$ cat src/rtl/gol_scanout_if.sv
// Row-stream bus between the Game of Life scanout engine and its sink.
// Handshake: a beat transfers on a rising clk edge when row_valid and
// row_ready are both 1; row_valid, once high, stays high with row_data,
// row_idx, sof and eof held stable until that transfer happens, and
// row_ready is don't-care while row_valid is 0.
interface gol_scanout_if #(
  parameter int WIDTH  = 10,
  parameter int HEIGHT = 10
);
  localparam int RW = (HEIGHT > 1) ? $clog2(HEIGHT) : 1;

  logic [WIDTH*HEIGHT-1:0] cells;
  logic                    snap_req;
  logic                    row_ready;
  logic                    row_valid;
  logic [WIDTH-1:0]        row_data;
  logic [RW-1:0]           row_idx;
  logic                    sof;
  logic                    eof;
  logic                    busy;
  logic [15:0]             frame_count;
  logic [7:0]              drop_count;

  // Scanout engine side: sources the row stream.
  modport master (
    input  cells, snap_req, row_ready,
    output row_valid, row_data, row_idx, sof, eof, busy,
           frame_count, drop_count
  );

  // Sink / controller side.
  modport slave (
    output cells, snap_req, row_ready,
    input  row_valid, row_data, row_idx, sof, eof, busy,
           frame_count, drop_count
  );
endinterface

$ cat src/rtl/gol_scanout.sv
// Game of Life readout engine: snapshots the whole cell array in one cycle
// on snap_req, then streams it one row per beat with sof/eof flags.
// Requests arriving mid-frame are dropped and counted; a request on the
// final accepted beat starts the next frame with no idle cycle.
module gol_scanout #(
  parameter int WIDTH  = 10,
  parameter int HEIGHT = 10
) (
  input  logic              clk,
  input  logic              rst,
  gol_scanout_if.master     bus,
  output logic              state_dbg_o
);
  localparam int            RW   = (HEIGHT > 1) ? $clog2(HEIGHT) : 1;
  localparam logic [RW-1:0] LAST = RW'(HEIGHT - 1);

  typedef enum logic {IDLE = 1'b0, SEND = 1'b1} state_t;

  state_t                  state_q, state_d;
  logic [WIDTH*HEIGHT-1:0] snap_q, snap_d;
  logic [RW-1:0]           cnt_q, cnt_d;
  logic [15:0]             frame_q, frame_d;
  logic [7:0]              drop_q, drop_d;
  logic                    row_valid_q, row_valid_d;
  logic [WIDTH-1:0]        row_data_q, row_data_d;
  logic [RW-1:0]           row_idx_q, row_idx_d;
  logic                    sof_q, sof_d;
  logic                    eof_q, eof_d;

  // Next-state logic; outputs are derived from the next state so that
  // every output leaves a flop.
  always_comb begin
    state_d = state_q;
    snap_d  = snap_q;
    cnt_d   = cnt_q;
    frame_d = frame_q;
    drop_d  = drop_q;
    case (state_q)
      IDLE: begin
        if (bus.snap_req) begin
          snap_d  = bus.cells;
          cnt_d   = '0;
          state_d = SEND;
        end
      end
      SEND: begin
        if (bus.row_ready && (cnt_q == LAST)) begin
          frame_d = frame_q + 16'd1;
          cnt_d   = '0;
          if (bus.snap_req) begin
            snap_d = bus.cells;
          end else begin
            state_d = IDLE;
          end
        end else begin
          if (bus.row_ready) begin
            cnt_d = cnt_q + 1'b1;
          end
          if (bus.snap_req && (drop_q != 8'hFF)) begin
            drop_d = drop_q + 8'd1;
          end
        end
      end
      default: state_d = IDLE;
    endcase

    row_valid_d = (state_d == SEND);
    row_data_d  = row_valid_d ? snap_d[int'(cnt_d)*WIDTH +: WIDTH] : '0;
    row_idx_d   = row_valid_d ? cnt_d : '0;
    sof_d       = row_valid_d && (cnt_d == '0);
    eof_d       = row_valid_d && (cnt_d == LAST);
  end

  // State, snapshot, counters and registered outputs.
  always_ff @(posedge clk or negedge rst) begin
    if (!rst) begin
      state_q     <= IDLE;
      snap_q      <= '0;
      cnt_q       <= '0;
      frame_q     <= '0;
      drop_q      <= '0;
      row_valid_q <= 1'b0;
      row_data_q  <= '0;
      row_idx_q   <= '0;
      sof_q       <= 1'b0;
      eof_q       <= 1'b0;
    end else begin
      state_q     <= state_d;
      snap_q      <= snap_d;
      cnt_q       <= cnt_d;
      frame_q     <= frame_d;
      drop_q      <= drop_d;
      row_valid_q <= row_valid_d;
      row_data_q  <= row_data_d;
      row_idx_q   <= row_idx_d;
      sof_q       <= sof_d;
      eof_q       <= eof_d;
    end
  end

  assign bus.row_valid   = row_valid_q;
  assign bus.row_data    = row_data_q;
  assign bus.row_idx     = row_idx_q;
  assign bus.sof         = sof_q;
  assign bus.eof         = eof_q;
  assign bus.busy        = (state_q == SEND);
  assign bus.frame_count = frame_q;
  assign bus.drop_count  = drop_q;
  assign state_dbg_o     = (state_q == SEND);
endmodule

$ cat src/flat_wrapper.sv
// flat-port wrapper written by rule: the top's interface ports become plain ports
module gol_scanout_flat 
#(
  parameter int WIDTH  = 10,
  parameter int HEIGHT = 10
)
  (clk, rst, state_dbg_o, bus_cells, bus_snap_req, bus_row_ready, bus_row_valid, bus_row_data, bus_row_idx, bus_sof, bus_eof, bus_busy, bus_frame_count, bus_drop_count);
  gol_scanout_if #(.WIDTH(WIDTH), .HEIGHT(HEIGHT)) bus_i ();
  input  logic clk;
  input  logic rst;
  output logic state_dbg_o;
  input wire logic [$bits(bus_i.cells)-1:0] bus_cells;
  input wire logic [$bits(bus_i.snap_req)-1:0] bus_snap_req;
  input wire logic [$bits(bus_i.row_ready)-1:0] bus_row_ready;
  output wire logic [$bits(bus_i.row_valid)-1:0] bus_row_valid;
  output wire logic [$bits(bus_i.row_data)-1:0] bus_row_data;
  output wire logic [$bits(bus_i.row_idx)-1:0] bus_row_idx;
  output wire logic [$bits(bus_i.sof)-1:0] bus_sof;
  output wire logic [$bits(bus_i.eof)-1:0] bus_eof;
  output wire logic [$bits(bus_i.busy)-1:0] bus_busy;
  output wire logic [$bits(bus_i.frame_count)-1:0] bus_frame_count;
  output wire logic [$bits(bus_i.drop_count)-1:0] bus_drop_count;
  assign bus_i.cells = bus_cells;
  assign bus_i.snap_req = bus_snap_req;
  assign bus_i.row_ready = bus_row_ready;
  assign bus_row_valid = bus_i.row_valid;
  assign bus_row_data = bus_i.row_data;
  assign bus_row_idx = bus_i.row_idx;
  assign bus_sof = bus_i.sof;
  assign bus_eof = bus_i.eof;
  assign bus_busy = bus_i.busy;
  assign bus_frame_count = bus_i.frame_count;
  assign bus_drop_count = bus_i.drop_count;
  gol_scanout #(.WIDTH(WIDTH), .HEIGHT(HEIGHT)) u_core (.clk(clk), .rst(rst), .bus(bus_i), .state_dbg_o(state_dbg_o));
endmodule
$ cat config.mk
export PLATFORM = ihp-sg13g2
export DESIGN_NAME = gol_scanout_flat
export DESIGN_NICKNAME = d
export VERILOG_FILES = /design/src/rtl/gol_scanout_if.sv /design/src/rtl/gol_scanout.sv /design/src/flat_wrapper.sv
export SDC_FILE = /design/constraint.sdc
export NUM_CORES = 1
export LEC_CHECK = 0
export BUFFER_PORTS_ARGS = -buffer_cell sg13g2_buf_4
export CORE_MARGIN = 20
export CORE_UTILIZATION = 25
export CTS_CLUSTER_DIAMETER = 60
export DETAILED_ROUTE_END_ITERATION = 12
export PLACE_DENSITY = 0.5
export RECOVER_POWER = 100
export SLEW_MARGIN = 15
export SYNTH_ARGS = -nofsm -noshare
export SYNTH_HDL_FRONTEND = slang
export SYNTH_SLANG_ARGS = --single-unit
$ cat constraint.sdc
create_clock -name clk -period 1.4 [get_ports clk]
set_input_delay 0.14 -clock clk [delete_from_list [all_inputs] [get_ports clk]]
set_output_delay 0.14 -clock clk [all_outputs]
set_load 0.02 [all_outputs]
==> flow_summary.yaml, run 1 <==
floorplan:
  die_area_sq_um: 69380
  tapCellCount: 0
  ios: 147
  rows: 58
  die_y_microns: 263.4
  core_area_sq_um: 48930
  dieWidth_microns: 263.4
  start_util_pct: 25.50
grt:
  antenna_found_initial: 0
  grt_pass1_wl_microns: 48470
  use_metal2_pct: 14.74
  metal3_usage_pct: 10.73
  use_metal4_pct: 0.04384
  grt_max_degree: 17
  grt-ovfl-total: 0
  grtUsageTotal_pct: 6.278
  busiest_layer: "Metal2"
  grt_pass1_vias: 6572
final_layout:
  drive_gt1_share_pct: 22.06
  finalNetCount: 1138
  multi_input_area_sq_um: 4932
  final_cell_mix: "buf_1 (155), dfrbpq_1 (143), buf_4 (123)"
  n_antenna_cell: 0
  synthToLayoutAreaGrowth_pct: 51.67
  utilization_pct: 38.67
  final_common_cell: "buf_1"
  num-fill-cells: 3014
  regArea_sq_um: 7107
power_and_ir_drop:
  internal-power_w: 0.01406
  leakagePower_nw: 2041
  power_density_nw_per_um2: 977.5
  total_power_w: 0.01850
  p_comb_share_pct: 26.7
  switching_share_pct: 23.98
  vdd_drop_max_mv: 16.20
  p_sw_w: 0.004435
  p_clk_share_pct: 26.7
  seq_power_share_pct: 46.6
sta:
  clock-skew-final_ps: 8.372
  rsz0062_at_grt: "yes"
  setup_violations: 12
  fmax_ghz: 0.6426
  tns_ps: -1227
  period_minus_slack_ps: 1556
  slew_viol_final: 0
  hold_viol: 0
  setup_slack_ps: -156.2
  finalCritPeriodShare_pct: 111.2
  slew_headroom_pct: 89.19
  tightestPinTransition_ps: 270.9
  fanout_violations: 1
cts:
  cts_inserted_buffers: 49
  cts_tree: "built"
  cts.htree.levels: 5
  clockBufferDepth: 3
  cts.clk_slew.worst_paths_ps: 30
  cts_root_buffer: "buf_8"
  clock_sinks: 145
  clk_latency_ps: 370
setup_path:
  required_ps: 1650
  cpMaxStageDelayCell: "dfrbpq_1"
  crit_path_max_incr_delay_ps: 180
  cp-start-kind: "flip-flop"
  r2r-start: "u_core.cnt_q[1]"
  r2r_setup_slack_ps: -160
  crit_path_cell_trace: "nand3b_1, o21ai_1, buf_8, buf_1, buf_8, mux2_1, o21ai_1, a221oi_1, a21o_1"
  critical_path_class: "flip-flop to flip-flop"
  endpoint_kind: "flip-flop"
  r2r_cells: 9
  crit_family: "compound AO/OA/AOI/OAI gates"
  cp.arrival_ps: 1810
  worstReg2RegEnd: "u_core.bus.row_data[1]"
  cp.buffers_inverters: 3
  path_max_fanout: 8
routing:
  drc: 0
  wirelength_microns: 33080
  vias: 5909
  firstDrtPassIters: 4
  detail-route-antenna-nets: 0
  post_drt_via_cell_ratio: 5.644
  drt_iter0_markers: 232
  wl_per_cell_microns: 31.60
synthesis:
  ys_warn_count: 1
  synth_nets: 717
  synth_area_per_cell_sq_um: 20.36
  synthCells: 613
  synthesis.area_sq_um: 12480
  ys_seq_elements: 145
  synth_top_flop_cell: "dfrbpq_1"
  yosysUniqueCellTypes: 29
  ys_seq_area_share_pct: 56.94
min_path:
  hp-class: "input port to flip-flop"
  worstHoldPathCells: 2
  min_to: "u_core.snap_q[69]"
  hold_start: "bus_cells[69]"
placement:
  gp_congestion: 0.5130
  dpl.hpwl_microns: 25460
  portBuffers: 146
outcome:
  violations: "max-fanout violations, negative setup slack"
  status: "finished, violations left"
flow_run:
  maxCapViolations: 0
## flip-flops by register name, indices dropped and copies added, names as in the netlist
register                flops
u_core.bus.sof              1
u_core.cnt_q                4
u_core.bus.row_idx          4
u_core.bus.busy             1
u_core.bus.eof              1
u_core.bus.drop_count       8
u_core.bus.frame_count     16
u_core.bus.row_data        10
u_core.snap_q             100
## cell type report
class | count | share of cell area, %
Clock buffer | 49 | 7.948
Clock inverter | 15 | 0.4314
Inverter | 19 | 0.5465
Multi-Input combinational cell | 405 | 26.06
Sequential cell | 145 | 37.56
Timing Repair Buffer | 414 | 27.46
## routing by layer
layer | up-vias | wire [microns]
Metal1 | 3140 | -
Metal2 | 2721 | 16990
Metal3 | 48 | 15730
Metal4 | 0 | 368
Metal5 | - | 0
## power by group through the flow
stage                     sequential [W]  clock (W)  combinational, W
after floorplan                  0.00865          0           0.00262
after global placement           0.00869          0           0.00486
after detailed placement         0.00868          0           0.00486
after CTS                        0.00865    0.00500           0.00509
after global routing             0.00876    0.00521           0.00543
final                            0.00861    0.00494           0.00495
## through the flow
stage	hold WS, ps	cells	instance area (sq um)	setup slack (ps)
final	28.51	1047	18920	-156.2
after floorplan	235.6	613	12590	-94.58
after detailed placement	275.0	872	15770	-319.6
after global placement	280.5	872	15770	-307.0
after CTS	-24.37	1030	18940	-148.7
after global routing	0.5164	1047	18920	-223.3
## logic make-up (layout without fill, tap and decap cells)
group | count (synthesis) | after routing | synth area share [%]
simple gates | 159 | 159 | 11.33
flops | 145 | 145 | 56.94
compound gates | 118 | 118 | 9.936
mux | 102 | 102 | 14.83
buf+inv | 63 | 497 | 3.941
xor+xnor | 26 | 26 | 3.025
## worst max path at each step
stage | cells past startpoint | from | slack, ps | end
2_1_floorplan | 9 | u_core.cnt_q[2] | -90 | u_core.bus.frame_count[15]
3_3_place_gp | 10 | bus_snap_req | -310 | u_core.bus.row_data[4]
3_5_place_dp | 10 | bus_snap_req | -320 | u_core.bus.row_data[4]
4_1_cts | 9 | u_core.cnt_q[1] | -150 | u_core.bus.row_data[4]
5_1_grt | 10 | u_core.cnt_q[1] | -220 | u_core.bus.row_data[1]
6_report | 9 | u_core.cnt_q[1] | -160 | u_core.bus.row_data[1]
## cells in the mapped netlist, drive strengths merged (5+ instances only)
| library cell | instances | area [sq um] |
|---|---|---|
| nand3 | 21 | 190.5 |
| nor3 | 13 | 125.2 |
| xnor2 | 17 | 246.8 |
| a21o | 16 | 203.2 |
| buf | 44 | 388.3 |
| inv | 19 | 103.4 |
| mux2 | 102 | 1851 |
| or2 | 5 | 45.36 |
| nand2b | 27 | 244.9 |
| dfrbpq | 145 | 7103 |
| nor2 | 29 | 210.5 |
| nand2 | 27 | 196.0 |
| a21oi | 15 | 136.1 |
| o21ai | 41 | 372.0 |
| and2 | 11 | 99.79 |
| xor2 | 9 | 130.6 |
| a22oi | 38 | 412.2 |
| nor2b | 7 | 63.50 |
| a221oi | 8 | 116.1 |
| nand4 | 9 | 97.98 |
## worst reg2reg max path: stages (launching register included)
cell      delay (ps)
dfrbpq_1         180
nand3b_1         140
o21ai_1          180
buf_8            140
buf_1             90
buf_8            100
mux2_1           170
o21ai_1          170
a221oi_1         150
a21o_1           140
## timing repair
action	in CTS	in global routing
resized for setup	12	34
setup buffers	4	15
hold buffers	90	2
hold endpoints to repair	91	2
pin swaps	12	17
setup endpoints to repair	37	46
(Power assumes the default switching activity.)
==> run 2, diff against run 1 <==
--- a/config.mk
+++ b/config.mk
@@ -10,7 +10,7 @@
 export CORE_UTILIZATION = 25
 export CTS_CLUSTER_DIAMETER = 60
 export DETAILED_ROUTE_END_ITERATION = 12
-export PLACE_DENSITY = 0.5
+export PLACE_DENSITY_LB_ADDON = 0.08
 export RECOVER_POWER = 100
 export SLEW_MARGIN = 15
 export SYNTH_ARGS = -nofsm -noshare
==> run 2 against run 1 <==
The flow finishes with violations (negative hold slack, max-fanout violations, negative setup slack); non-clock buffer count is 5 higher; global-route usage hardly changed; register-to-register slack better by 20 ps; sequential power hardly changed; setup slack better by 21 ps; design area is 0.22% lower; critical endpoint is now u_core.bus.row_data[8]; highest routed layer is now Metal5.
==> flow_summary.yaml, run 2 (synthesized netlist as in run 1, its figures left out) <==
grt:
  grt_pass1_wl_microns: 48500
  antenna_found_initial: 0
  grt_pass1_vias: 6582
  grtUsageTotal_pct: 6.294
  grt_max_degree: 17
  grt-ovfl-total: 0
floorplan:
  rows: 58
  core_area_sq_um: 48930
  start_util_pct: 25.50
  die_area_sq_um: 69380
  ios: 147
  tapCellCount: 0
  dieWidth_microns: 263.4
  die_y_microns: 263.4
final_layout:
  synthToLayoutAreaGrowth_pct: 51.33
  largest_reg_flops: 100
  final_cell_mix: "buf_1 (152), dfrbpq_1 (144), buf_4 (119)"
  multi_input_area_sq_um: 4926
  drive_gt1_share_pct: 22.43
  regArea_sq_um: 7105
  final_common_cell: "buf_1"
  num-fill-cells: 3024
  n_antenna_cell: 0
  utilization_pct: 38.59
  regMostFlops: "u_core.snap_q"
  finalNetCount: 1143
routing:
  wl_per_cell_microns: 31.30
  drt_iter0_markers: 192
  detail-route-antenna-nets: 0
  firstDrtPassIters: 4
  wirelength_microns: 32920
  drc: 0
  post_drt_via_cell_ratio: 5.639
  vias: 5932
cts:
  cts.clk_slew.worst_paths_ps: 30
  clock_sinks: 145
  clk_latency_ps: 380
  cts.htree.levels: 5
  clockBufferDepth: 3
  cts_tree: "built"
  cts_root_buffer: "buf_8"
  cts_inserted_buffers: 49
placement:
  gp_congestion: 0.5142
  dpl.hpwl_microns: 26020
  portBuffers: 146
  dpl_worst_slack_ps: -363.9
power_and_ir_drop:
  vdd_drop_max_mv: 16.83
  leakagePower_nw: 2041
  power_density_nw_per_um2: 972.0
sta:
  setup_slack_ps: -135.6
  clock-skew-final_ps: 16.95
  holdWs_ps: -14.66
  setup_violations: 16
  rsz0062_at_grt: "yes"
  fmax_ghz: 0.6512
  finalCritPeriodShare_pct: 109.7
  fanout_violations: 1
  slew_viol_final: 0
  period_minus_slack_ps: 1536
  slew_headroom_pct: 88.19
  hold_viol: 1
  tightestPinTransition_ps: 296.0
setup_path:
  endpoint_kind: "flip-flop"
  cp-start-kind: "flip-flop"
  cp.arrival_ps: 1790
  required_ps: 1650
  path_max_fanout: 8
  critical_path_class: "flip-flop to flip-flop"
outcome:
  status: "finished, violations left"
  violations: "negative hold slack, max-fanout violations, negative setup slack"
flow_run:
  maxCapViolations: 0
min_path:
  hp-class: "input port to flip-flop"
==> run 2: stage by stage <==
step / setup TNS (ps) / instances / hold slack [ps] / instance area [sq um] / total power, W
floorplan: -150.3 / 613 / 235.6 / 12590 / 0.01126
global route: -3722 / 1052 / -38.14 / 18880 / 0.01931
global placement: -4782 / 880 / 274.3 / 15790 / 0.01344
finish: -1276 / 1052 / -14.66 / 18880 / 0.01835
detailed placement: -4843 / 880 / 283.7 / 15790 / 0.01347
CTS: -2582 / 1039 / -30.28 / 18970 / 0.01867
==> run 2: where the power goes <==
part	switching, W	internal (W)	total [W]
Clock	0.00152	0.00342	0.00494
Combinational	0.00232	0.00249	0.00481
Sequential	0.000530	0.00807	0.00860
Total	0.00437	0.0140	0.0184
==> run 2: final cells by class <==
class	count	share of cell area, %
clock buffer	49	7.966
clock inverter	15	0.4324
inverter	19	0.5573
multi-input combinational	405	26.09
timing repair buffer	419	27.33
sequential	145	37.63
==> run 2: final timing paths <==
path / start / slack, ps / cells past startpoint / end
max: u_core.cnt_q[1] / -140 / 10 / u_core.bus.row_data[8]
min: bus_cells[40] / -10 / 2 / u_core.snap_q[40]
max reg2reg: u_core.cnt_q[1] / -140 / 10 / u_core.bus.row_data[8]
min reg2reg: u_core.bus.frame_count[15] / 280 / 1 / u_core.bus.frame_count[15]
max in group asynchronous: rst / 150 / 5 / u_core.bus.frame_count[3]
min in group asynchronous: rst / 530 / 2 / u_core.snap_q[90]
==> run 2: critical path, stage by stage, from the launching register on <==
cell,delay (ps)
dfrbpq_1,170
nand3b_1,150
o21ai_1,200
buf_8,150
buf_8,90
buf_8,70
buf_8,80
mux2_1,170
o21ai_1,130
a21oi_2,90
a21o_1,120
==> run 2: routing by layer <==
layer / GRT usage (%) / vias up / wire length (microns)
Metal5: 0 / - / 9
Metal4: 0.07516 / 2 / 267
Metal3: 11.37 / 66 / 16330
Metal2: 13.95 / 2714 / 16310
Metal1: - / 3150 / -
==> run 2: timing repair <==
item,in CTS,in global routing
hold endpoints to repair,93,5
resized for setup,17,21
pin swaps,16,12
setup buffers,6,9
gates cloned,0,0
endpoints found under the setup margin,38,51
hold buffers,91,4
==> run 3, diff against run 2 <==
--- a/config.mk
+++ b/config.mk
@@ -12,6 +12,7 @@
 export DETAILED_ROUTE_END_ITERATION = 12
 export PLACE_DENSITY_LB_ADDON = 0.08
 export RECOVER_POWER = 100
+export SETUP_SLACK_MARGIN = 0.3
 export SLEW_MARGIN = 15
 export SYNTH_ARGS = -nofsm -noshare
 export SYNTH_HDL_FRONTEND = slang
==> run 3 against run 2 <==
The flow still finishes with violations (negative hold slack, max-fanout violations, negative setup slack); die area unchanged; combinational power up 8.3%; sequential power about the same; highest routed layer unchanged; global-route usage about the same; via count rose by 1.1%; largest cell class unchanged; worst hold slack better by 5.2 ps.
==> flow_summary.yaml, run 3 (synthesized netlist as in run 1, its figures left out) <==
sta:
  tightestPinTransition_ps: 249.4
  setup_slack_ps: -190.0
  holdWs_ps: -9.410
  slew_headroom_pct: 90.06
  fanout_violations: 1
  hold_viol: 1
  clock-skew-final_ps: 7.485
  setup_violations: 27
  fmax_ghz: 0.6289
  rsz0062_at_grt: "yes"
  slew_viol_final: 0
  period_minus_slack_ps: 1590
  finalCritPeriodShare_pct: 113.6
routing:
  detail-route-antenna-nets: 0
  drt_iter0_markers: 210
  post_drt_via_cell_ratio: 5.595
  firstDrtPassIters: 4
  drc: 0
  wirelength_microns: 33470
  wl_per_cell_microns: 31.23
  vias: 5998
min_path:
  worstHoldPathCells: 2
  hp-class: "input port to flip-flop"
grt:
  grt-ovfl-total: 0
  grt_pass1_vias: 6556
  grt_pass1_wl_microns: 48900
  grt_max_degree: 17
  antenna_found_initial: 0
  grtUsageTotal_pct: 6.332
floorplan:
  die_area_sq_um: 69380
  core_area_sq_um: 48930
  dieWidth_microns: 263.4
  tapCellCount: 0
  die_y_microns: 263.4
  start_util_pct: 25.50
  ios: 147
  rows: 58
cts:
  clock_sinks: 145
  cts_root_buffer: "buf_8"
  cts_inserted_buffers: 49
  clk_latency_ps: 370
  cts.htree.levels: 5
  clockBufferDepth: 3
  ctsHoldBuffers: 91
  cts.clk_slew.worst_paths_ps: 30
  cts_tree: "built"
power_and_ir_drop:
  leakagePower_nw: 2012
  vdd_drop_max_mv: 13.27
  seq_power_share_pct: 45.8
  p_clk_share_pct: 26.5
  p_sw_w: 0.004478
  p_comb_share_pct: 27.8
  total_power_w: 0.01875
  internal-power_w: 0.01427
  power_density_nw_per_um2: 950.6
  switching_share_pct: 23.88
final_layout:
  finalNetCount: 1163
  fin_cells: 1072
  num-fill-cells: 2967
  synthToLayoutAreaGrowth_pct: 58.09
  final_cell_mix: "buf_1 (163), dfrbpq_1 (143), buf_4 (111)"
  drive_gt1_share_pct: 26.12
  regMostFlops: "u_core.snap_q"
  utilization_pct: 40.31
  final_common_cell: "buf_1"
  n_antenna_cell: 0
  largest_reg_flops: 100
outcome:
  status: "finished, violations left"
  violations: "negative hold slack, max-fanout violations, negative setup slack"
setup_path:
  crit_path_max_incr_delay_ps: 220
  cpMaxStageDelayCell: "a221oi_1"
  r2r_setup_slack_ps: -190
  path_max_fanout: 8
  crit_path_cell_trace: "nand3b_1, o21ai_1, buf_2, buf_8, buf_1, mux2_1, nand2b_1, o21ai_1, a221oi_1, a21o_1"
  critical_path_class: "flip-flop to flip-flop"
  cp-start-kind: "flip-flop"
  endpoint_kind: "flip-flop"
  required_ps: 1650
  r2r_cells: 10
  crit_top_cell: "o21ai_1"
  cp.arrival_ps: 1840
placement:
  dpl.hpwl_microns: 25560
  portBuffers: 146
  gp_congestion: 0.5102
  placed_cells: 860
flow_run:
  maxCapViolations: 0
==> run 3: per-layer routing <==
metal | track usage [%] | wire [microns] | vias to the layer above
Metal3 | 10.94 | 16020 | 53
Metal5 | 0 | 2 | -
Metal1 | - | - | 3189
Metal2 | 14.69 | 17200 | 2754
Metal4 | 0.06263 | 253 | 2
==> run 3: per-stage QoR <==
step | hold WS, ps | cell area (sq um) | worst slack [ps] | setup TNS, ps
final | -9.410 | 19730 | -190.0 | -2984
after global placement | 273.7 | 15630 | -298.2 | -3880
after CTS | -27.65 | 19400 | -177.9 | -1651
after detailed placement | 281.1 | 15630 | -292.1 | -4168
after global routing | -36.11 | 19730 | -293.6 | -5235
after floorplan | 232.7 | 12930 | -91.95 | -145.0
==> run 3: path summary, 6_finish.rpt <==
path | end | start
worst max-delay path | u_core.bus.row_data[6] | u_core.cnt_q[0]
worst min-delay path | u_core.snap_q[51] | bus_cells[51]
worst max register to register | u_core.bus.row_data[6] | u_core.cnt_q[0]
worst min register to register | u_core.bus.frame_count[15] | u_core.bus.frame_count[15]
max in group asynchronous | u_core.snap_q[43] | rst
min in group asynchronous | u_core.snap_q[34] | rst
==> run 3: layout make-up <==
type                    instances  area, sq um  area share [%]
repair buffers                439         5880           29.81
clock buffers                  49         1504           7.625
inverters                      19        112.5          0.5703
flip-flops and latches        145         7107           36.03
clock inverters                15        81.65          0.4139
multi-input cells             405         5040           25.55
==> run 3: repair_timing <==
| action | CTS | global route |
|---|---|---|
| resized for setup | 84 | 53 |
| setup buffers | 25 | 32 |
| pin swaps | 28 | 36 |
| setup endpoints to repair | 117 | 134 |
| endpoints found under the hold margin | 92 | 1 |
==> run 3: power groups by stage <==
stage	combinational (W)	clock (W)	sequential (W)
2_1_floorplan	0.00275	0	0.00865
3_3_place_gp	0.00469	0	0.00865
3_5_place_dp	0.00474	0	0.00866
4_1_cts	0.00528	0.00504	0.00863
5_1_grt	0.00573	0.00525	0.00872
6_report	0.00521	0.00496	0.00858
==> run 3: worst max-delay path, delay by kind of cell, from the launching register on <==
family	cells	cell delay, ps
AO/OA/AOI/OAI	4	660
buffers and inverters	3	320
flip-flops	1	190
multiplexers	1	110
AND/OR/NAND/NOR	2	180
